The PDK used here is ASAP7 with modified .lib files: the timing, capacitance and power values were changed, while the .lef, .gds and wire RC files are unchanged. All results below are for the modified .lib, and differ from what the original PDK gives.

`config.mk`:
```
export PLATFORM = asap7
export DESIGN_NAME = bcd_down_timer_flat
export DESIGN_NICKNAME = d
export VERILOG_FILES = /design/src/rtl/bcd_down_timer_if.sv /design/src/rtl/bcd_down_timer.sv /design/src/flat_wrapper.sv
export SDC_FILE = /design/constraint.sdc
export NUM_CORES = 1
export LEC_CHECK = 0
export BUFFER_PORTS_ARGS = -buffer_cell BUFx2_ASAP7_75t_R
export CAP_MARGIN = 20
export CORE_MARGIN = 1
export CORE_UTILIZATION = 53
export CORNER = TC
export DETAILED_ROUTE_END_ITERATION = 12
export PLACE_DENSITY = 0.8
export SLEW_MARGIN = 30
export SYNTH_ARGS = -nofsm -noshare
export SYNTH_HDL_FRONTEND = slang
export SYNTH_SLANG_ARGS = --single-unit
export TC_NLDM_LIB_FILES = /design/modified/asap7sc7p5t_AO_RVT_TT_nldm_211120.lib /design/modified/asap7sc7p5t_INVBUF_RVT_TT_nldm_220122.lib /design/modified/asap7sc7p5t_OA_RVT_TT_nldm_211120.lib /design/modified/asap7sc7p5t_SIMPLE_RVT_TT_nldm_211120.lib /design/modified/asap7sc7p5t_SEQ_RVT_TT_nldm_220123.lib
```
`constraint.sdc`:
```
# times in ps, capacitances in fF
create_clock -name ck -period 280 [get_ports ck]
set_input_delay 42 -clock ck [delete_from_list [all_inputs] [get_ports ck]]
set_output_delay 42 -clock ck [all_outputs]
set_load 3 [all_outputs]
```
`src/rtl/bcd_down_timer_if.sv`:
```
// Control and display bus of the BCD countdown timer.
// The master side issues load/start/pause/tick; the slave side returns the count and status.
interface bcd_down_timer_if #(
    parameter int DIGITS = 2
);
    logic                  load;
    logic [4*DIGITS-1:0]   load_val;
    logic                  start;
    logic                  pause;
    logic                  tick;
    logic [4*DIGITS-1:0]   Q;
    logic                  running;
    logic                  done;
    logic                  zero;

    modport master (
        output load, load_val, start, pause, tick,
        input  Q, running, done, zero
    );

    modport slave (
        input  load, load_val, start, pause, tick,
        output Q, running, done, zero
    );
endinterface

```
`src/rtl/bcd_down_timer.sv`:
```
// Multi-digit BCD countdown timer with load/start/pause control and an expiry pulse.
// It decrements with digit borrow and either stops at zero or reloads the preset.
module bcd_down_timer #(
    parameter int DIGITS      = 2,
    parameter bit AUTO_RELOAD = 1'b0
) (
    input  logic               ck,
    input  logic               rst,
    bcd_down_timer_if.slave    bus
);
    localparam int W = 4 * DIGITS;

    typedef enum logic [1:0] {
        IDLE,
        RUN,
        HOLD,
        EXPIRED
    } state_t;

    state_t         state_q, state_d;
    logic [W-1:0]   count_q, count_d;
    logic [W-1:0]   preset_q, preset_d;
    logic           done_q, done_d;
    logic           running_q;
    logic [W-1:0]   loadClean;
    logic [W-1:0]   countDec;
    logic           isZero;
    logic           isOne;

    // Digits above 9 are clamped to 9 so the count never holds an invalid BCD code.
    function automatic logic [W-1:0] sanitize(input logic [W-1:0] v);
        logic [W-1:0] r;
        r = v;
        for (int i = 0; i < DIGITS; i++) begin
            if (v[4*i +: 4] > 4'd9) begin
                r[4*i +: 4] = 4'd9;
            end
        end
        return r;
    endfunction

    function automatic logic [W-1:0] bcdDecrement(input logic [W-1:0] v);
        logic [W-1:0] r;
        logic         borrow;
        r      = v;
        borrow = 1'b1;
        for (int i = 0; i < DIGITS; i++) begin
            if (borrow) begin
                if (v[4*i +: 4] == 4'd0) begin
                    r[4*i +: 4] = 4'd9;
                end else begin
                    r[4*i +: 4] = v[4*i +: 4] - 4'd1;
                    borrow      = 1'b0;
                end
            end
        end
        return r;
    endfunction

    assign loadClean = sanitize(bus.load_val);
    assign countDec  = bcdDecrement(count_q);
    assign isZero    = (count_q == '0);
    assign isOne     = (count_q == W'(1));

    always_comb begin
        state_d  = state_q;
        count_d  = count_q;
        preset_d = preset_q;
        done_d   = 1'b0;

        if (bus.load) begin
            count_d  = loadClean;
            preset_d = loadClean;
            state_d  = IDLE;
        end else begin
            case (state_q)
                IDLE: begin
                    if (!bus.pause && bus.start && !isZero) begin
                        state_d = RUN;
                    end
                end
                RUN: begin
                    if (bus.pause) begin
                        state_d = HOLD;
                    end else if (bus.tick) begin
                        if (isOne) begin
                            done_d = 1'b1;
                            if (AUTO_RELOAD) begin
                                count_d = preset_q;
                            end else begin
                                count_d = '0;
                                state_d = EXPIRED;
                            end
                        end else begin
                            count_d = countDec;
                        end
                    end
                end
                HOLD: begin
                    if (bus.start && !bus.pause) begin
                        state_d = RUN;
                    end
                end
                EXPIRED: begin
                    state_d = EXPIRED;
                end
                default: begin
                    state_d = IDLE;
                end
            endcase
        end
    end

    // running is registered from the next state so it lines up with the state register.
    always_ff @(posedge ck) begin
        if (rst) begin
            state_q   <= IDLE;
            count_q   <= '0;
            preset_q  <= '0;
            done_q    <= 1'b0;
            running_q <= 1'b0;
        end else begin
            state_q   <= state_d;
            count_q   <= count_d;
            preset_q  <= preset_d;
            done_q    <= done_d;
            running_q <= (state_d == RUN);
        end
    end

    assign bus.Q       = count_q;
    assign bus.running = running_q;
    assign bus.done    = done_q;
    assign bus.zero    = isZero;
endmodule

```
`src/flat_wrapper.sv`:
```
// flat-port wrapper written by rule: the top's interface ports become plain ports
module bcd_down_timer_flat 
#(
    parameter int DIGITS      = 2,
    parameter bit AUTO_RELOAD = 1'b0
)
  (ck, rst, bus_load, bus_load_val, bus_start, bus_pause, bus_tick, bus_Q, bus_running, bus_done, bus_zero);
  bcd_down_timer_if #(.DIGITS(DIGITS)) bus_i ();
  input  logic ck;
  input  logic rst;
  input wire logic [$bits(bus_i.load)-1:0] bus_load;
  input wire logic [$bits(bus_i.load_val)-1:0] bus_load_val;
  input wire logic [$bits(bus_i.start)-1:0] bus_start;
  input wire logic [$bits(bus_i.pause)-1:0] bus_pause;
  input wire logic [$bits(bus_i.tick)-1:0] bus_tick;
  output wire logic [$bits(bus_i.Q)-1:0] bus_Q;
  output wire logic [$bits(bus_i.running)-1:0] bus_running;
  output wire logic [$bits(bus_i.done)-1:0] bus_done;
  output wire logic [$bits(bus_i.zero)-1:0] bus_zero;
  assign bus_i.load = bus_load;
  assign bus_i.load_val = bus_load_val;
  assign bus_i.start = bus_start;
  assign bus_i.pause = bus_pause;
  assign bus_i.tick = bus_tick;
  assign bus_Q = bus_i.Q;
  assign bus_running = bus_i.running;
  assign bus_done = bus_i.done;
  assign bus_zero = bus_i.zero;
  bcd_down_timer #(.DIGITS(DIGITS), .AUTO_RELOAD(AUTO_RELOAD)) u_core (.ck(ck), .rst(rst), .bus(bus_i));
endmodule
```
`asap7_excerpts/config.mk`:
```
# From asap7/config.mk (excerpt)
# The design's config.mk overrides what is set with ?=.
export DONT_USE_CELLS          = *x1p*_ASAP7* *xp*_ASAP7*
export DONT_USE_CELLS          += SDF* ICG*
export IO_PLACER_H             ?= M4
export IO_PLACER_V             ?= M5
export MIN_ROUTING_LAYER       ?= M2
export MIN_CLK_ROUTING_LAYER   ?= M4
export MAX_ROUTING_LAYER       ?= M7
```
`asap7_excerpts/tech.lef`:
```
# From asap7/lef/asap7_tech_1x_201209.lef (excerpt)
LAYER M1
  TYPE ROUTING ;
  DIRECTION VERTICAL ;
  PITCH 0.036 ;
  WIDTH 0.018 ;
END M1
LAYER M2
  TYPE ROUTING ;
  DIRECTION HORIZONTAL ;
  WIDTH 0.018 ;
  PITCH 0.045 0.036 ;
END M2
LAYER M3
  TYPE ROUTING ;
  DIRECTION VERTICAL ;
  PITCH 0.036 ;
  WIDTH 0.018 ;
END M3
LAYER M4
  TYPE ROUTING ;
  DIRECTION HORIZONTAL ;
  PITCH 0.048 ;
  WIDTH 0.024 ;
END M4
LAYER M5
  TYPE ROUTING ;
  DIRECTION VERTICAL ;
  PITCH 0.048 ;
  WIDTH 0.024 ;
END M5
LAYER M6
  TYPE ROUTING ;
  DIRECTION HORIZONTAL ;
  PITCH 0.064 ;
  WIDTH 0.032 ;
END M6
LAYER M7
  TYPE ROUTING ;
  DIRECTION VERTICAL ;
  PITCH 0.064 ;
  WIDTH 0.032 ;
  TYPE ROUTING ;
  DIRECTION VERTICAL ;
END M7
# From asap7/lef/asap7sc7p5t_28_R_1x_220121a.lef (excerpt)
SITE asap7sc7p5t
  CLASS CORE ;
  SIZE 0.054 BY 0.270 ;
END asap7sc7p5t
```
`asap7_excerpts/setRC.tcl`:
```
# From asap7/setRC.tcl (excerpt)
# kohm/um and fF/um, for estimates until the routed wires are extracted.
set_layer_rc -layer M2 -resistance 4.62311E-02 -capacitance 1.84542E-01
set_layer_rc -layer M3 -resistance 3.63251E-02 -capacitance 1.53955E-01
set_layer_rc -layer M4 -resistance 2.03083E-02 -capacitance 1.89434E-01
set_layer_rc -layer M5 -resistance 1.93005E-02 -capacitance 1.71593E-01
set_layer_rc -layer M6 -resistance 1.18619E-02 -capacitance 1.76146E-01
set_layer_rc -layer M7 -resistance 1.25311E-02 -capacitance 1.47030E-01
set_wire_rc -signal -resistance 3.23151E-02 -capacitance 1.73323E-01
set_wire_rc -clock -resistance 5.13971E-02 -capacitance 1.44549E-01
```
`asap7_excerpts/modified/cells.lib`:
```
/* Modified .lib (not the original ASAP7 values) */
/* Excerpt of the modified library that the flow read. It holds, for a selection of cell families,
   the type with the most instances after synthesis (run 1). Some cells of the worst setup path
   after synthesis (run 1) are included. Delay tables are given for some arcs of that path, cut to
   the rows and columns near its slews and loads. Further tables are examples, with their first few
   index points only. All files have the units and conditions of the first. Other cells, attributes
   and tables are omitted. */
/* /design/modified/asap7sc7p5t_AO_RVT_TT_nldm_211120.lib (modified) */
library (asap7sc7p5t_AO_RVT_TT_nldm_211120) {
  delay_model : table_lookup;
  capacitive_load_unit (1,ff);
  leakage_power_unit : "1pW";
  time_unit : "1ps";
  voltage_unit : "1V";
  nom_voltage : 0.7;
  lu_table_template (delay_template_7x7_x1) {
    variable_1 : input_net_transition;
    variable_2 : total_output_net_capacitance;
  }
  power_lut_template (power_template_7x7_x1) {
    variable_1 : input_transition_time;
    variable_2 : total_output_net_capacitance;
  }
  cell (AO21x1_ASAP7_75t_R) {
    area : 0.08748;
    leakage_power () {
      value : 95.8531;
    }
    pin (Y) {
      direction : output;
      function : "(A1 * A2) + (B)";
      timing () {
        related_pin : "A2";
        timing_sense : positive_unate;
        timing_type : combinational;
        cell_fall (delay_template_7x7_x1) {
          index_1 ("5, 10, 20");
          index_2 ("0.72, 1.44");
          values ( \
            "21.5452, 24.984", \
            "23.1658, 26.6087", \
            "26.606, 30.0395" \
          );
        }
      }
      internal_power () {
        related_pin : "B";
        when : "(!A1 * !A2)";
        rise_power (power_template_7x7_x1) {
          index_1 ("5, 10, 20");
          index_2 ("0.72, 1.44");
          values ( \
            "0.0879326, 0.0914596", \
            "0.0843134, 0.0876412", \
            "0.0807673, 0.0835719" \
          );
        }
      }
    }
    pin (A1) {
      direction : input;
      capacitance : 0.45594;
      rise_capacitance : 0.45594;
      fall_capacitance : 0.448933;
    }
    pin (A2) {
      direction : input;
      capacitance : 0.467416;
      rise_capacitance : 0.467416;
      fall_capacitance : 0.46708;
    }
    pin (B) {
      direction : input;
      capacitance : 0.468004;
      rise_capacitance : 0.462898;
      fall_capacitance : 0.468004;
    }
  }
}
/* /design/modified/asap7sc7p5t_INVBUF_RVT_TT_nldm_220122.lib (modified) */
library (asap7sc7p5t_INVBUF_RVT_TT_nldm_211120) {
  lu_table_template (delay_template_7x7_x1) {
    variable_1 : input_net_transition;
    variable_2 : total_output_net_capacitance;
  }
  power_lut_template (power_template_7x7_x1) {
    variable_1 : input_transition_time;
    variable_2 : total_output_net_capacitance;
  }
  cell (BUFx2_ASAP7_75t_R) {
    area : 0.0729;
    leakage_power () {
      value : 95.4982;
    }
    pin (Y) {
      direction : output;
      function : "A";
    }
    pin (A) {
      direction : input;
      capacitance : 0.432766;
      rise_capacitance : 0.432766;
      fall_capacitance : 0.432726;
    }
  }
  cell (BUFx6f_ASAP7_75t_R) {
    area : 0.1458;
    pin (Y) {
      direction : output;
      function : "A";
      timing () {
        related_pin : "A";
        timing_sense : positive_unate;
        timing_type : combinational;
        cell_rise (delay_template_7x7_x1) {
          index_1 ("10, 20, 40");
          index_2 ("2.88, 5.76");
          values ( \
            "18.8829, 21.6619", \
            "22.6843, 25.452", \
            "28.4168, 31.2693" \
          );
        }
      }
    }
    pin (A) {
      direction : input;
      capacitance : 0.974325;
      rise_capacitance : 0.973369;
      fall_capacitance : 0.974325;
    }
  }
  cell (INVx1_ASAP7_75t_R) {
    area : 0.04374;
    leakage_power () {
      value : 30.6953;
    }
    pin (Y) {
      direction : output;
      function : "!A";
      timing () {
        related_pin : "A";
        timing_sense : negative_unate;
        timing_type : combinational;
        cell_rise (delay_template_7x7_x1) {
          index_1 ("5, 10, 20");
          index_2 ("0.72, 1.44, 2.88");
          values ( \
            "8.49579, 12.1047, 19.1579", \
            "10.7002, 14.2876, 21.2949", \
            "14.2596, 18.7804, 26.0325" \
          );
        }
      }
      internal_power () {
        related_pin : "A";
        rise_power (power_template_7x7_x1) {
          index_1 ("5, 10");
          index_2 ("0.72, 1.44");
          values ( \
            "0.0887505, 0.0910726", \
            "0.084853, 0.0870437" \
          );
        }
      }
    }
    pin (A) {
      direction : input;
      capacitance : 0.477345;
      rise_capacitance : 0.477345;
      fall_capacitance : 0.477128;
    }
  }
}
/* /design/modified/asap7sc7p5t_OA_RVT_TT_nldm_211120.lib (modified) */
library (asap7sc7p5t_OA_RVT_TT_nldm_211120) {
  lu_table_template (delay_template_7x7_x1) {
    variable_1 : input_net_transition;
    variable_2 : total_output_net_capacitance;
  }
  cell (OA21x2_ASAP7_75t_R) {
    area : 0.10206;
    leakage_power () {
      value : 83.5763;
    }
    pin (Y) {
      direction : output;
      function : "(A1 * B) + (A2 * B)";
      timing () {
        related_pin : "A1";
        timing_sense : positive_unate;
        timing_type : combinational;
        cell_rise (delay_template_7x7_x1) {
          index_1 ("5, 10, 20");
          index_2 ("1.44, 2.88, 5.76");
          values ( \
            "16.6176, 19.523, 24.5659", \
            "17.8158, 20.7193, 25.7559", \
            "20.4237, 23.2831, 28.3286" \
          );
        }
      }
    }
    pin (A1) {
      direction : input;
      capacitance : 0.393826;
      rise_capacitance : 0.388473;
      fall_capacitance : 0.393826;
    }
    pin (A2) {
      direction : input;
      capacitance : 0.415273;
      rise_capacitance : 0.414586;
      fall_capacitance : 0.415273;
    }
    pin (B) {
      direction : input;
      capacitance : 0.406584;
      rise_capacitance : 0.406584;
      fall_capacitance : 0.401229;
    }
  }
}
/* /design/modified/asap7sc7p5t_SIMPLE_RVT_TT_nldm_211120.lib (modified) */
library (asap7sc7p5t_SIMPLE_RVT_TT_nldm_211120) {
  lu_table_template (delay_template_7x7_x1) {
    variable_1 : input_net_transition;
    variable_2 : total_output_net_capacitance;
  }
  cell (AND4x1_ASAP7_75t_R) {
    area : 0.10206;
    leakage_power () {
      value : 57.1192;
    }
    pin (Y) {
      direction : output;
      function : "(A * B * C * D)";
      timing () {
        related_pin : "A";
        timing_sense : positive_unate;
        timing_type : combinational;
        cell_rise (delay_template_7x7_x1) {
          index_1 ("5, 10, 20");
          index_2 ("0.72, 1.44");
          values ( \
            "22.1896, 25.6652", \
            "23.1407, 26.646", \
            "25.3424, 28.8143" \
          );
        }
      }
    }
    pin (A) {
      direction : input;
      capacitance : 0.475696;
      rise_capacitance : 0.47477;
      fall_capacitance : 0.475696;
    }
    pin (B) {
      direction : input;
      capacitance : 0.442017;
      rise_capacitance : 0.442017;
      fall_capacitance : 0.432935;
    }
    pin (C) {
      direction : input;
      capacitance : 0.439443;
      rise_capacitance : 0.439443;
      fall_capacitance : 0.428872;
    }
    pin (D) {
      direction : input;
      capacitance : 0.454223;
      rise_capacitance : 0.454223;
      fall_capacitance : 0.443842;
    }
  }
  cell (NAND2x1_ASAP7_75t_R) {
    area : 0.08748;
    leakage_power () {
      value : 68.4266;
    }
    pin (Y) {
      direction : output;
      function : "(!A) + (!B)";
    }
    pin (A) {
      direction : input;
      capacitance : 0.802048;
      rise_capacitance : 0.802048;
      fall_capacitance : 0.772717;
    }
    pin (B) {
      direction : input;
      capacitance : 0.802168;
      rise_capacitance : 0.800963;
      fall_capacitance : 0.802168;
    }
  }
  cell (NAND2x2_ASAP7_75t_R) {
    area : 0.1458;
    pin (Y) {
      direction : output;
      function : "(!A) + (!B)";
      timing () {
        related_pin : "A";
        timing_sense : negative_unate;
        timing_type : combinational;
        cell_fall (delay_template_7x7_x1) {
          index_1 ("10, 20");
          index_2 ("1.44, 2.88, 5.76");
          values ( \
            "7.70795, 9.58927, 13.27", \
            "9.26112, 11.4702, 15.4241" \
          );
        }
      }
    }
    pin (A) {
      direction : input;
      capacitance : 1.55686;
      rise_capacitance : 1.55686;
      fall_capacitance : 1.49651;
    }
    pin (B) {
      direction : input;
      capacitance : 1.65201;
      rise_capacitance : 1.65089;
      fall_capacitance : 1.65201;
    }
  }
  cell (NOR2x1_ASAP7_75t_R) {
    area : 0.08748;
    leakage_power () {
      value : 47.5964;
    }
    pin (Y) {
      direction : output;
      function : "(!A * !B)";
      timing () {
        related_pin : "A";
        timing_sense : negative_unate;
        timing_type : combinational;
        cell_rise (delay_template_7x7_x1) {
          index_1 ("5, 10");
          index_2 ("0.72, 1.44, 2.88");
          values ( \
            "8.07165, 10.5117, 15.3186", \
            "9.37932, 11.8386, 16.6705" \
          );
        }
      }
    }
    pin (A) {
      direction : input;
      capacitance : 0.710966;
      rise_capacitance : 0.684258;
      fall_capacitance : 0.710966;
    }
    pin (B) {
      direction : input;
      capacitance : 0.722198;
      rise_capacitance : 0.722198;
      fall_capacitance : 0.720444;
    }
  }
  cell (OR3x1_ASAP7_75t_R) {
    area : 0.08748;
    leakage_power () {
      value : 64.2112;
    }
    pin (Y) {
      direction : output;
      function : "(A) + (B) + (C)";
      timing () {
        related_pin : "C";
        timing_sense : positive_unate;
        timing_type : combinational;
        cell_fall (delay_template_7x7_x1) {
          index_1 ("10, 20, 40");
          index_2 ("0.72, 1.44");
          values ( \
            "31.3999, 35.2845", \
            "33.6555, 37.5346", \
            "37.6384, 41.5558" \
          );
        }
      }
    }
    pin (A) {
      direction : input;
      capacitance : 0.514613;
      rise_capacitance : 0.514613;
      fall_capacitance : 0.512788;
    }
    pin (B) {
      direction : input;
      capacitance : 0.481164;
      rise_capacitance : 0.471316;
      fall_capacitance : 0.481164;
    }
    pin (C) {
      direction : input;
      capacitance : 0.481413;
      rise_capacitance : 0.470647;
      fall_capacitance : 0.481413;
    }
  }
  cell (OR5x1_ASAP7_75t_R) {
    area : 0.11664;
    pin (Y) {
      direction : output;
      function : "(A) + (B) + (C) + (D) + (E)";
      timing () {
        related_pin : "E";
        timing_sense : positive_unate;
        timing_type : combinational;
        cell_fall (delay_template_7x7_x1) {
          index_1 ("5, 10, 20, 40");
          index_2 ("1.44, 2.88");
          values ( \
            "53.9847, 61.8082", \
            "55.1351, 63.0039", \
            "57.1762, 65.0385", \
            "60.68, 68.5312" \
          );
        }
      }
    }
    pin (A) {
      direction : input;
      capacitance : 0.449495;
      rise_capacitance : 0.449495;
      fall_capacitance : 0.448308;
    }
    pin (B) {
      direction : input;
      capacitance : 0.40861;
      rise_capacitance : 0.398596;
      fall_capacitance : 0.40861;
    }
    pin (C) {
      direction : input;
      capacitance : 0.407165;
      rise_capacitance : 0.396864;
      fall_capacitance : 0.407165;
    }
    pin (D) {
      direction : input;
      capacitance : 0.407713;
      rise_capacitance : 0.397626;
      fall_capacitance : 0.407713;
    }
    pin (E) {
      direction : input;
      capacitance : 0.440171;
      rise_capacitance : 0.429353;
      fall_capacitance : 0.440171;
    }
  }
  cell (XNOR2x2_ASAP7_75t_R) {
    area : 0.16038;
    leakage_power () {
      value : 106.442;
    }
    pin (Y) {
      direction : output;
      function : "(A * B) + (!A * !B)";
      timing () {
        related_pin : "A";
        timing_sense : positive_unate;
        timing_type : combinational;
        when : "B";
        cell_rise (delay_template_7x7_x1) {
          index_1 ("5, 10, 20");
          index_2 ("1.44, 2.88, 5.76");
          values ( \
            "20.1097, 23.5035, 29.3317", \
            "21.17, 24.5633, 30.3927", \
            "23.2345, 26.6166, 32.4243" \
          );
        }
      }
    }
    pin (A) {
      direction : input;
      capacitance : 0.84621;
      rise_capacitance : 0.842502;
      fall_capacitance : 0.84621;
    }
    pin (B) {
      direction : input;
      capacitance : 0.818103;
      rise_capacitance : 0.818103;
      fall_capacitance : 0.72712;
    }
  }
}
/* /design/modified/asap7sc7p5t_SEQ_RVT_TT_nldm_220123.lib (modified) */
library (asap7sc7p5t_SEQ_RVT_TT_nldm_220123) {
  lu_table_template (delay_template_7x7) {
    variable_1 : input_net_transition;
    variable_2 : total_output_net_capacitance;
  }
  power_lut_template (passive_power_template_7x1) {
    variable_1 : input_transition_time;
  }
  cell (DFFHQNx1_ASAP7_75t_R) {
    area : 0.2916;
    leakage_power () {
      value : 105.679;
    }
    pin (QN) {
      direction : output;
      function : "IQN";
      timing () {
        related_pin : "CLK";
        timing_sense : non_unate;
        timing_type : rising_edge;
        cell_rise (delay_template_7x7) {
          index_1 ("5, 10, 20");
          index_2 ("0.72, 1.44, 2.88");
          values ( \
            "57.2004, 63.1454, 72.8278", \
            "59.3058, 65.2574, 74.9419", \
            "63.2809, 69.2343, 78.9177" \
          );
        }
      }
    }
    pin (CLK) {
      direction : input;
      capacitance : 0.32282;
      rise_capacitance : 0.322638;
      fall_capacitance : 0.32282;
      internal_power () {
        when : "(!D * !QN)";
        fall_power (passive_power_template_7x1) {
          index_1 ("5, 10, 20");
          values ( \
            "0.441854, 0.439212, 0.43467" \
          );
        }
      }
    }
    pin (D) {
      direction : input;
      capacitance : 0.379999;
      rise_capacitance : 0.379999;
      fall_capacitance : 0.37788;
    }
    ff (IQN,IQNN) {
      clocked_on : "CLK";
      next_state : "!D";
    }
  }
}
```
(results with the modified .lib)
Use of the excerpt's cells after synthesis (run 1).
Instances and area: INVx1 (number 17, total area 0.744 um^2); DFFHQNx1 (number 12, total area 3.499 um^2); AO21x1 (number 11, total area 0.962 um^2); AND4x1 (number 6, total area 0.612 um^2); OA21x2 (number 6, total area 0.612 um^2); OR3x1 (number 6, total area 0.525 um^2); NOR2x1 (number 5, total area 0.437 um^2); BUFx2 (number 5, total area 0.364 um^2); NAND2x1 (number 3, total area 0.262 um^2); XNOR2x2 (number 2, total area 0.321 um^2); BUFx6f (number 2, total area 0.292 um^2); NAND2x2 (number 1, total area 0.146 um^2); OR5x1 (number 1, total area 0.117 um^2); types not in the excerpt (15) (number 34, total area 3.514 um^2); total (number 111, total area 12.408 um^2).

Cell delays on the worst setup path before layout (run 1). Ideal clock, no wire load.

Path type: register to register. Clock arrival at the launching flip-flop: 0.0 ps.

Arcs: DFFHQNx1 (timing arc CLK -> QN, edges rise -> rise, slew at the input 0.0 ps, fanout 1, load capacitance 0.97 fF, arc delay 57.2 ps); BUFx6f (timing arc A -> Y, edges rise -> rise, slew at the input 24.8 ps, fanout 6, load capacitance 4.77 fF, arc delay 25.9 ps); NAND2x2 (timing arc A -> Y, edges rise -> fall, slew at the input 13.5 ps, fanout 2, load capacitance 0.93 fF, arc delay 7.5 ps); OR5x1 (timing arc E -> Y, edges fall -> fall, slew at the input 13.5 ps, fanout 4, load capacitance 2.56 fF, arc delay 62.0 ps); OR3x1 (timing arc C -> Y, edges fall -> fall, slew at the input 31.8 ps, fanout 1, load capacitance 0.47 fF, arc delay 34.6 ps); AO21x1 (timing arc A2 -> Y, edges fall -> fall, slew at the input 11.7 ps, fanout 1, load capacitance 0.79 fF, arc delay 24.1 ps); AOI21x1 (timing arc A2 -> Y, edges fall -> rise, slew at the input 11.8 ps, fanout 1, load capacitance 0.38 fF, arc delay 12.2 ps).

Arrival: 223.5 ps. Data required time: 254.1 ps. Setup slack: 30.6 ps.

(results with the modified .lib)
==> key figures, run 1 <==
Route
  – WL final: 241 um
  – DR DRC count: 0
  – WL per Instance: 1.41 um
  – First-pass DRT Iterations: 3
  – DRT antenna net count: 0
  – Via density: 6.12
  – 1st-iter DRT viols: 13
  – Via count: approximately 1,000

Floorplan
  – I/O pin count: 25
  – Core area: 22.1 sq um
  – Num rows: 17
  – Die area: 46.8 sq um
  – Die Ht: 6.84 um
  – Initial Util: 56.2%
  – Die W: between 6 and 7 um

Yosys
  – Top FF cell, synth: DFFHQNx1
  – Ranking of synthesized cells by area: DFFHQNx1 (28%), AO21x1 (7.8%), INVx1 (6.0%)
  – Mapped cell area: approximately 12 sq um
  – Syn nets: 125
  – Seq/Total Area, Yosys: 28.2%
  – Post-synth top cells: INVx1 (17), DFFHQNx1 (12), AO21x1 (11)
  – Top-count cell post-synth: INVx1
  – Unique masters post-synth: 28
  – Number of synthesized register bits: 12
  – Mapped Cells: between 100 and 150
  – Most area-hungry cell type in the Yosys netlist: DFFHQNx1
  – Async S/R FF share, synth: 0%
  – Top-area cell type share of the netlist area: 28.2%
  – Synth Warn #: 1
  – Avg Inst Size Synth: 0.112 sq um

Critical path
  – Crit path from: u_core.bus.Q[0]
  – RR Endpoint: u_core.bus.Q[3]
  – Worst Path Required: between 200 and 250 ps
  – Critical Path, Cell by Cell: AND4x1 > AND2x2 > BUFx2
  – Crit. End Element: primary output
  – R2R Setup Slk: 23 ps
  – Slowest stage delay, CP: 92 ps
  – Crit Reg-Reg Startpoint: u_core.bus.Q[0]
  – Crit path max fanout: 6
  – CP Class: flop to primary output
  – Slowest CP cell: DFFHQNx1
  – FF-to-FF path depth: 5
  – Critical path launch point type: flop
  – Critical Path AT: 222 ps

Final layout
  – Final Non-Filler Cells: between 150 and 200
  – Multi-input gate area: 7.28 sq um
  – Antenna Diode Count: 0
  – Post-Route Utilization: 69.5%
  – Share of cells above drive strength 1: 40.9%
  – Design Area, Final: 15.3 sq um
  – Final #Nets: 152
  – Sequential cell area: ~3.5 sq um
  – Synth-to-Final Area Change: 23.5%
  – Fill cell count: 140

Placement
  – Area after DPL: 14.9 sq um
  – Cell count after placement: 167
  – RD Place Congestion: 0.508
  – DP HPWL: 201 um
  – PortBufs: 24

Clock network
  – CTS tree: done
  – Clock Tree Buf Depth: 2
  – Clock root buffer: BUFx2
  – Postcts setup bufs: 0
  – Number of H-tree levels: 1
  – Worst skew pair latency: 43 ps
  – Resized cells post-CTS: 0
  – CTS Buf Count: 3
  – TritonCTS Sinks: 12
  – # hold bufs at CTS: 0
  – Clock slew at reported path FFs: 19 ps

GRT
  – Remaining global-route overflow: 0
  – GR Util All Layers: 7.42%
  – First-pass GRT wire length: 426 um
  – Largest net degree at the start of global routing: 16
  – Vias in the first global route: 1,051

Timing
  – Final worst-path cycle share: 94.3%
  – Minimum clock period: 264 ps
  – Relative slew slack: 77.6%
  – Final setup vio count: 0
  – FMAX: 3790 MHz
  – Clk_skew: 2.18 ps
  – Post-Route Setup TNS: 0 ps
  – RSZ-0062 raised after global routing: false
  – Slew @ Worst Pin: just over 70 ps
  – Hold Fails Final Rpt: 0
  – Pins Over Slew Limit: 0

Power and ir drop
  – Peak supply drop: around 3500 uV
  – P_leak: 8.05 nW
  – PwrDens: 7360 nW/um^2

Worst hold path
  – Hold path cells: 2
  – Worst min-delay path startpoint: rst
  – Hold Path End: u_core.bus.Q[2]
  – Hold Crit Class: input pin to flop

Run
  – Max-Cap Viols: 0

Run status
  – Status: complete, no violations
[registers in the layout, indices dropped and copies added (netlist names)]
| register | count |
|---|---|
| u_core.bus.Q | 8 |
| u_core.state_q | 2 |
| u_core.bus.done | 1 |
| u_core.bus.running | 1 |
[worst max-delay path, delay by kind of cell, from the launching register on]
| family | cells | cell delay (ps) |
|---|---|---|
| and+or+nand+nor | 2 | 60 |
| buffers and inverters | 1 | 26 |
| DFF | 1 | 92 |
[cells by family (layout without fill, tap and decap cells)]
| kind of cell | Yosys count | after routing | share of synthesized area [%] |
|---|---|---|---|
| AOI/OAI and AO/OA | 28 | 28 | 24.2 |
| xor gates and xnor gates | 2 | 2 | 2.59 |
| buffers and inverters | 28 | 54 | 13.2 |
| DFF | 12 | 12 | 28.2 |
| and+or+nand+nor | 41 | 41 | 31.8 |
[layout by cell type (no fill, tap or decap), types with 2 or more instances in the layout]
cell type / instances
INVx2: 4
BUFx3: 5
OA21x2: 6
INVx1: 17
AND4x1: 6
OR2x2: 2
OR4x1: 4
DFFHQNx1: 12
NOR2x1: 5
XNOR2x2: 2
AO21x1: 11
BUFx2: 27
NAND2x1: 3
AOI21x1: 5
AND3x1: 5
OR3x1: 6
AND2x2: 5
[routing by layer]
layer  wire (um)  GRT usage, %  up-vias
M3           116          14.5       60
M4            28          2.96       11
M2            88          16.1      546
M1             -             -      430
M7             0             0        -
M5             8          2.73        0
M6             0             0        0
[worst max-delay path by stage]
stage	depth (start not counted)	end	slack (ps)
final	3	bus_zero	16
after global routing	3	bus_zero	8
after CTS	3	bus_zero	17
after detailed placement	5	u_core.bus.Q[3]	19
after global placement	5	u_core.bus.Q[3]	23
after floorplan	6	u_core.bus.Q[3]	31
[power by group]
| part | internal, mW | total (mW) | leakage [nW] | switching (mW) |
|---|---|---|---|---|
| Sequential | 0.0418 | 0.0441 | 1.23 | 0.00224 |
| Combinational | 0.0192 | 0.0392 | 6.51 | 0.0200 |
| Clock | 0.0173 | 0.0295 | 0.310 | 0.0122 |
[stage by stage]
step | hold WS, ps | power [mW] | setup WS [ps]
after floorplan | 45.9 | 0.0752 | 30.6
after global routing | 19.7 | 0.118 | 7.88
final | 20.6 | 0.113 | 16.0
after CTS | 20.4 | 0.113 | 16.6
after global placement | 69.9 | 0.0841 | 23.0
after detailed placement | 70.2 | 0.0845 | 18.7
[final cells by class]
type | count | share of cell area [%]
multi-input combinational | 71 | 47.5
clock buffer | 4 | 2.57
tap | 34 | 6.47
sequential | 12 | 22.8
inverter | 21 | 6.37
timing repair buffer | 29 | 14.3
(Power assumes the default switching activity.)
==> run 2: changes to the inputs <==
--- a/config.mk
+++ b/config.mk
@@ -11,6 +11,7 @@
 export CORE_UTILIZATION = 53
 export CORNER = TC
 export DETAILED_ROUTE_END_ITERATION = 12
+export GPL_TIMING_DRIVEN = 0
 export PLACE_DENSITY = 0.8
 export SLEW_MARGIN = 30
 export SYNTH_ARGS = -nofsm -noshare
(results with the modified .lib)
==> run 2 against run 1 <==
Die area did not move. First-iteration DRC count rose by 100%. Clock power rose by 5%. Total power grew 0.98%. Routed wire length increased by 4.1%. Flip-flop and latch count unchanged. Combinational power down 3%. Sequential share of layout area down 0.22 points. Largest power group unchanged. Register-to-register slack got worse by 8 ps.
==> key figures, run 2 (synthesis results as in run 1) <==
Critical path
  – Worst Path Required: 314 ps (+76 ps)
  – Slowest CP cell: DFFHQNx1
  – CP Class: flop to flop
  – Critical path launch point type: flop
  – Worst path bufs/invs: 1 (unchanged)
  – Crit. End Element: flop
  – Critical Path, Cell by Cell: AND4x1 > AND5x1 > OA22x2 > OA211x2 > OA21x2 > BUFx2
  – Critical Path AT: 299 ps (+77 ps)
  – Crit path depth: 6 (+3)
  – Slowest stage delay, CP: 88 ps (-4 ps)
  – Crit path max fanout: 7 (+1)
  – Top Family by Delay on Critical Path: flip-flops
  – FF-to-FF path depth: 6 (+1)

GRT
  – GR Util All Layers: 7.24% (-0.18 points)
  – Remaining global-route overflow: 0 (unchanged)
  – Largest net degree at the start of global routing: 11 (-5)
  – First-pass GRT wire length: 422 um (-0.94%)
  – Vias in the first global route: 1,026 (-2.4%)

Final layout
  – Commonest non-fill, non-tap cell in the layout: BUFx2
  – Antenna Diode Count: 0 (unchanged)
  – Synth-to-Final Area Change: 24.7%
  – Most frequent cells in the layout: BUFx2 (31), INVx1 (17), DFFHQNx1 (12), AO21x1 (11)
  – Share of cells above drive strength 1: 41.3% (+0.43 points)
  – Max reg flops: 8 (unchanged)
  – Final #Nets: 153 (+0.66%)

Power and ir drop
  – PnR Total Power: 0.114 mW (+0.98%)
  – Peak supply drop: 3150 uV (-11%)
  – P_leak: 8.15 nW (+1.3%)
  – PwrDens: 7360 nW/um^2 (about the same)

Clock network
  – Resized cells post-CTS: 0 (unchanged)
  – CTS Buf Count: 3 (unchanged)
  – CTS tree: done
  – Clock slew at reported path FFs: 22 ps (+3 ps)
  – # hold bufs at CTS: 0 (unchanged)
  – TritonCTS Sinks: 12 (unchanged)
  – Clock root buffer: BUFx2
  – Number of H-tree levels: 1 (unchanged)
  – Worst skew pair latency: 44 ps (about the same)
  – Clock Tree Buf Depth: 2 (unchanged)
  – Postcts setup bufs: 0 (unchanged)

Route
  – First-pass DRT Iterations: 2 (-1)
  – WL per Instance: 1.46 um (+3.5%)
  – Via count: 1,063 (+1.5%)
  – Via density: 6.18 (+0.94%)
  – 1st-iter DRT viols: 26 (+13)
  – WL final: 251 um (+4.1%)
  – DRT antenna net count: 0 (unchanged)
  – DR DRC count: 0 (unchanged)

Worst hold path
  – Hold Crit Class: input pin to flop
  – Hold path cells: 2 (unchanged)

Placement
  – RD Place Congestion: 0.499 (-1.6%)
  – DP HPWL: 201 um (unchanged)
  – PortBufs: 23 (-4.2%)

Timing
  – FMAX: 3770 MHz (-0.35%)
  – Slew @ Worst Pin: 66.0 ps (-5.51 ps)
  – Pins Over Slew Limit: 0 (unchanged)
  – Hold WS: 18.1 ps (-2.49 ps)
  – Clk_skew: 2.55 ps (+0.372 ps)
  – Final worst-path cycle share: 94.6% (+0.33 points)
  – Final setup vio count: 0 (unchanged)
  – Hold Fails Final Rpt: 0 (unchanged)
  – Relative slew slack: 79.4% (+1.7 points)
  – RSZ-0062 raised after global routing: false
  – Minimum clock period: 265 ps (+0.926 ps)
  – Post-Route Setup TNS: 0 ps (unchanged)

Floorplan
  – I/O pin count: 25 (unchanged)
  – Num rows: 17 (unchanged)
  – Die Ht: 6.84 um (unchanged)
  – Die W: 6.84 um (unchanged)
  – Die area: 46.8 sq um (unchanged)
  – Core area: 22.1 sq um (unchanged)
  – Initial Util: 56.2% (unchanged)

Run
  – Max-Cap Viols: 0 (unchanged)

Run status
  – Status: complete, no violations
==> run 2: path summary, 6_finish.rpt <==
| kind | start | endpoint | slack (ps) |
|---|---|---|---|
| max | u_core.bus.Q[5] | u_core.bus.Q[7] | 15 |
| min | rst | u_core.bus.Q[2] | 18 |
| max reg2reg | u_core.bus.Q[5] | u_core.bus.Q[7] | 15 |
| min reg2reg | u_core.state_q[0] | u_core.bus.running | 81 |
==> run 2: where the power goes <==
group          switching [mW]  internal (mW)  total [mW]
registers             0.00316         0.0418      0.0449
logic                  0.0190         0.0191      0.0381
clock network          0.0136         0.0173      0.0309
==> run 2: per-layer routing <==
layer | vias to the layer above | wire length [um] | share of wire, % | track usage (%)
M1 | 432 | - | - | -
M2 | 541 | 93 | 37 | 14.9
M3 | 77 | 119 | 47 | 14.9
M4 | 13 | 29 | 12 | 2.96
M5 | 0 | 9 | 3.6 | 2.54
M6 | 0 | 0 | 0 | 0
M7 | - | 0 | 0 | 0
==> run 2: stage by stage <==
| step | std cells | area [sq um] | utilization, % | setup slack (ps) |
|---|---|---|---|---|
| after floorplan | 111 | 12.4 | - | 30.6 |
| after global placement | 168 | 15.1 | 68.3 | 18.5 |
| after detailed placement | 168 | 15.1 | 68.3 | 15.2 |
| after CTS | 172 | 15.5 | 70.1 | 16.4 |
| after global routing | 172 | 15.5 | 70.1 | 6.15 |
| final | 172 | 15.5 | 70.1 | 15.1 |
==> run 2: cell type report <==
cell class / count / area, sq um
plain buffers: 7 / 0.656
clock buffers: 4 / 0.394
fillers: 138 / 6.59
inverters: 21 / 0.977
multi-input cells: 71 / 7.28
flip-flops and latches: 12 / 3.50
well taps: 34 / 0.991
repair buffers: 23 / 1.68
==> run 3: changes to the inputs <==
--- a/config.mk
+++ b/config.mk
@@ -12,6 +12,7 @@
 export CORNER = TC
 export DETAILED_ROUTE_END_ITERATION = 12
 export GPL_TIMING_DRIVEN = 0
+export MAX_ROUTING_LAYER = M5
 export PLACE_DENSITY = 0.8
 export SLEW_MARGIN = 30
 export SYNTH_ARGS = -nofsm -noshare
(results with the modified .lib)
==> run 3 against run 2 <==
Sequential share of layout area unchanged. Routed wire length unchanged. Fmax about the same. Via count down 2.2%. Cell count unchanged. Worst setup slack about the same. Flip-flop and latch count unchanged. Critical path type unchanged. Critical endpoint unchanged. Largest power group unchanged.
==> key figures, run 3 (synthesis results as in run 1) <==
GRT
  – GR Util All Layers: 9.44% (+2.2 points)
  – Vias in the first global route: 1,025 (-0.097%)
  – Remaining global-route overflow: 0 (unchanged)
  – First-pass GRT wire length: 422 um (unchanged)
  – Largest net degree at the start of global routing: 11 (unchanged)

Clock network
  – Clock slew at reported path FFs: 22 ps (about the same)
  – # hold bufs at CTS: 0 (unchanged)
  – Worst skew pair latency: 44 ps (about the same)
  – Postcts setup bufs: 0 (unchanged)
  – TritonCTS Sinks: 12 (unchanged)
  – Clock root buffer: BUFx2
  – Clock Tree Buf Depth: 2 (unchanged)
  – Resized cells post-CTS: 0 (unchanged)
  – CTS Buf Count: 3 (unchanged)
  – Number of H-tree levels: 1 (unchanged)
  – CTS tree: done

Timing
  – Slew @ Worst Pin: 67.2 ps (+1.23 ps)
  – Pins Over Slew Limit: 0 (unchanged)
  – Final worst-path cycle share: 94.6% (about the same)
  – Clk_skew: 2.13 ps (-0.420 ps)
  – RSZ-0062 raised after global routing: false
  – Minimum clock period: 265 ps (+0.0386 ps)
  – FMAX: 3770 MHz (about the same)
  – Relative slew slack: 79.0% (-0.38 points)
  – Hold Fails Final Rpt: 0 (unchanged)
  – Post-Route Setup TNS: 0 ps (unchanged)
  – Final setup vio count: 0 (unchanged)

Route
  – Via density: 6.05 (-2.2%)
  – DR DRC count: 0 (unchanged)
  – First-pass DRT Iterations: 3 (+1)
  – 1st-iter DRT viols: 32 (+23%)
  – WL final: 251 um (unchanged)
  – Via count: 1,040 (-2.2%)
  – WL per Instance: 1.46 um (unchanged)
  – DRT antenna net count: 0 (unchanged)

Placement
  – PortBufs: 23 (unchanged)
  – Area after DPL: 15.1 sq um (unchanged)
  – RD Place Congestion: 0.560 (+12%)
  – DP HPWL: 201 um (unchanged)

Worst hold path
  – Hold Crit Class: input pin to flop

Floorplan
  – Die area: 46.8 sq um (unchanged)
  – Num rows: 17 (unchanged)
  – Die W: 6.84 um (unchanged)
  – Core area: 22.1 sq um (unchanged)
  – Die Ht: 6.84 um (unchanged)
  – Initial Util: 56.2% (unchanged)
  – I/O pin count: 25 (unchanged)

Final layout
  – Final #Nets: 153 (unchanged)
  – Antenna Diode Count: 0 (unchanged)
  – Most frequent cells in the layout: BUFx2 (31), INVx1 (17), DFFHQNx1 (12), AO21x1 (11)
  – Design Area, Final: 15.5 sq um (unchanged)
  – Synth-to-Final Area Change: 24.7% (unchanged)
  – Share of cells above drive strength 1: 41.3% (unchanged)
  – Fill cell count: 138 (unchanged)
  – Commonest non-fill, non-tap cell in the layout: BUFx2
  – Max reg flops: 8 (unchanged)

Critical path
  – Critical Path, Cell by Cell: AND4x1 > AND5x1 > OA22x2 > OA211x2 > OA21x2 > BUFx2
  – Top Family by Delay on Critical Path: flip-flops
  – Worst path bufs/invs: 1 (unchanged)
  – Slowest CP cell: DFFHQNx1
  – Critical path launch point type: flop
  – Crit. End Element: flop
  – Slowest stage delay, CP: 88 ps (about the same)
  – CP Class: flop to flop
  – Worst Path Required: 314 ps (about the same)
  – Crit path max fanout: 7 (unchanged)
  – Critical Path AT: 299 ps (about the same)

Run status
  – Status: complete, no violations

Run
  – Max-Cap Viols: 0 (unchanged)

Power and ir drop
  – PwrDens: 7360 nW/um^2 (about the same)
  – Peak supply drop: 3150 uV (+0.14%)
  – P_leak: 8.15 nW (unchanged)
[run 3: layout make-up]
cell class              count  area (sq um)  area share (%)
plain buffers               7         0.656            4.24
flip-flops and latches     12          3.50            22.6
clock buffers               4         0.394            2.54
well taps                  34         0.991            6.41
inverters                  21         0.977            6.31
repair buffers             23          1.68            10.8
multi-input cells          71          7.28            47.0
[run 3: path summary, 6_finish.rpt]
path	startpoint	to	slack, ps	cells after the start
max	u_core.bus.Q[5]	u_core.bus.Q[7]	15	6
min reg2reg	u_core.state_q[0]	u_core.bus.running	81	2
min	rst	u_core.bus.Q[2]	17	2
max reg2reg	u_core.bus.Q[5]	u_core.bus.Q[7]	15	6
[run 3: metal layers]
layer | up-vias | track usage (%) | routed length [um]
M6 | 0 | - | 0
M3 | 63 | 14.9 | 117
M1 | 432 | - | -
M7 | - | - | 0
M4 | 12 | 2.67 | 27
M5 | 0 | 2.44 | 9
M2 | 533 | 15.1 | 96
[run 3: power by group]
part,switching [mW],internal [mW]
registers,0.00316,0.0418
clock network,0.0136,0.0173
logic,0.0190,0.0191
total,0.0357,0.0781
[run 3: metrics by stage]
step	setup WS (ps)	power [mW]	std cells	hold WS (ps)	utilization [%]
finish	15.1	0.114	172	17.5	70.1
global route	6.15	0.117	172	17.9	70.1
CTS	16.3	0.114	172	17.7	70.1
detailed placement	15.2	0.0843	168	69.7	68.3
global placement	18.4	0.0838	168	69.1	68.3
floorplan	30.6	0.0752	111	45.9	-
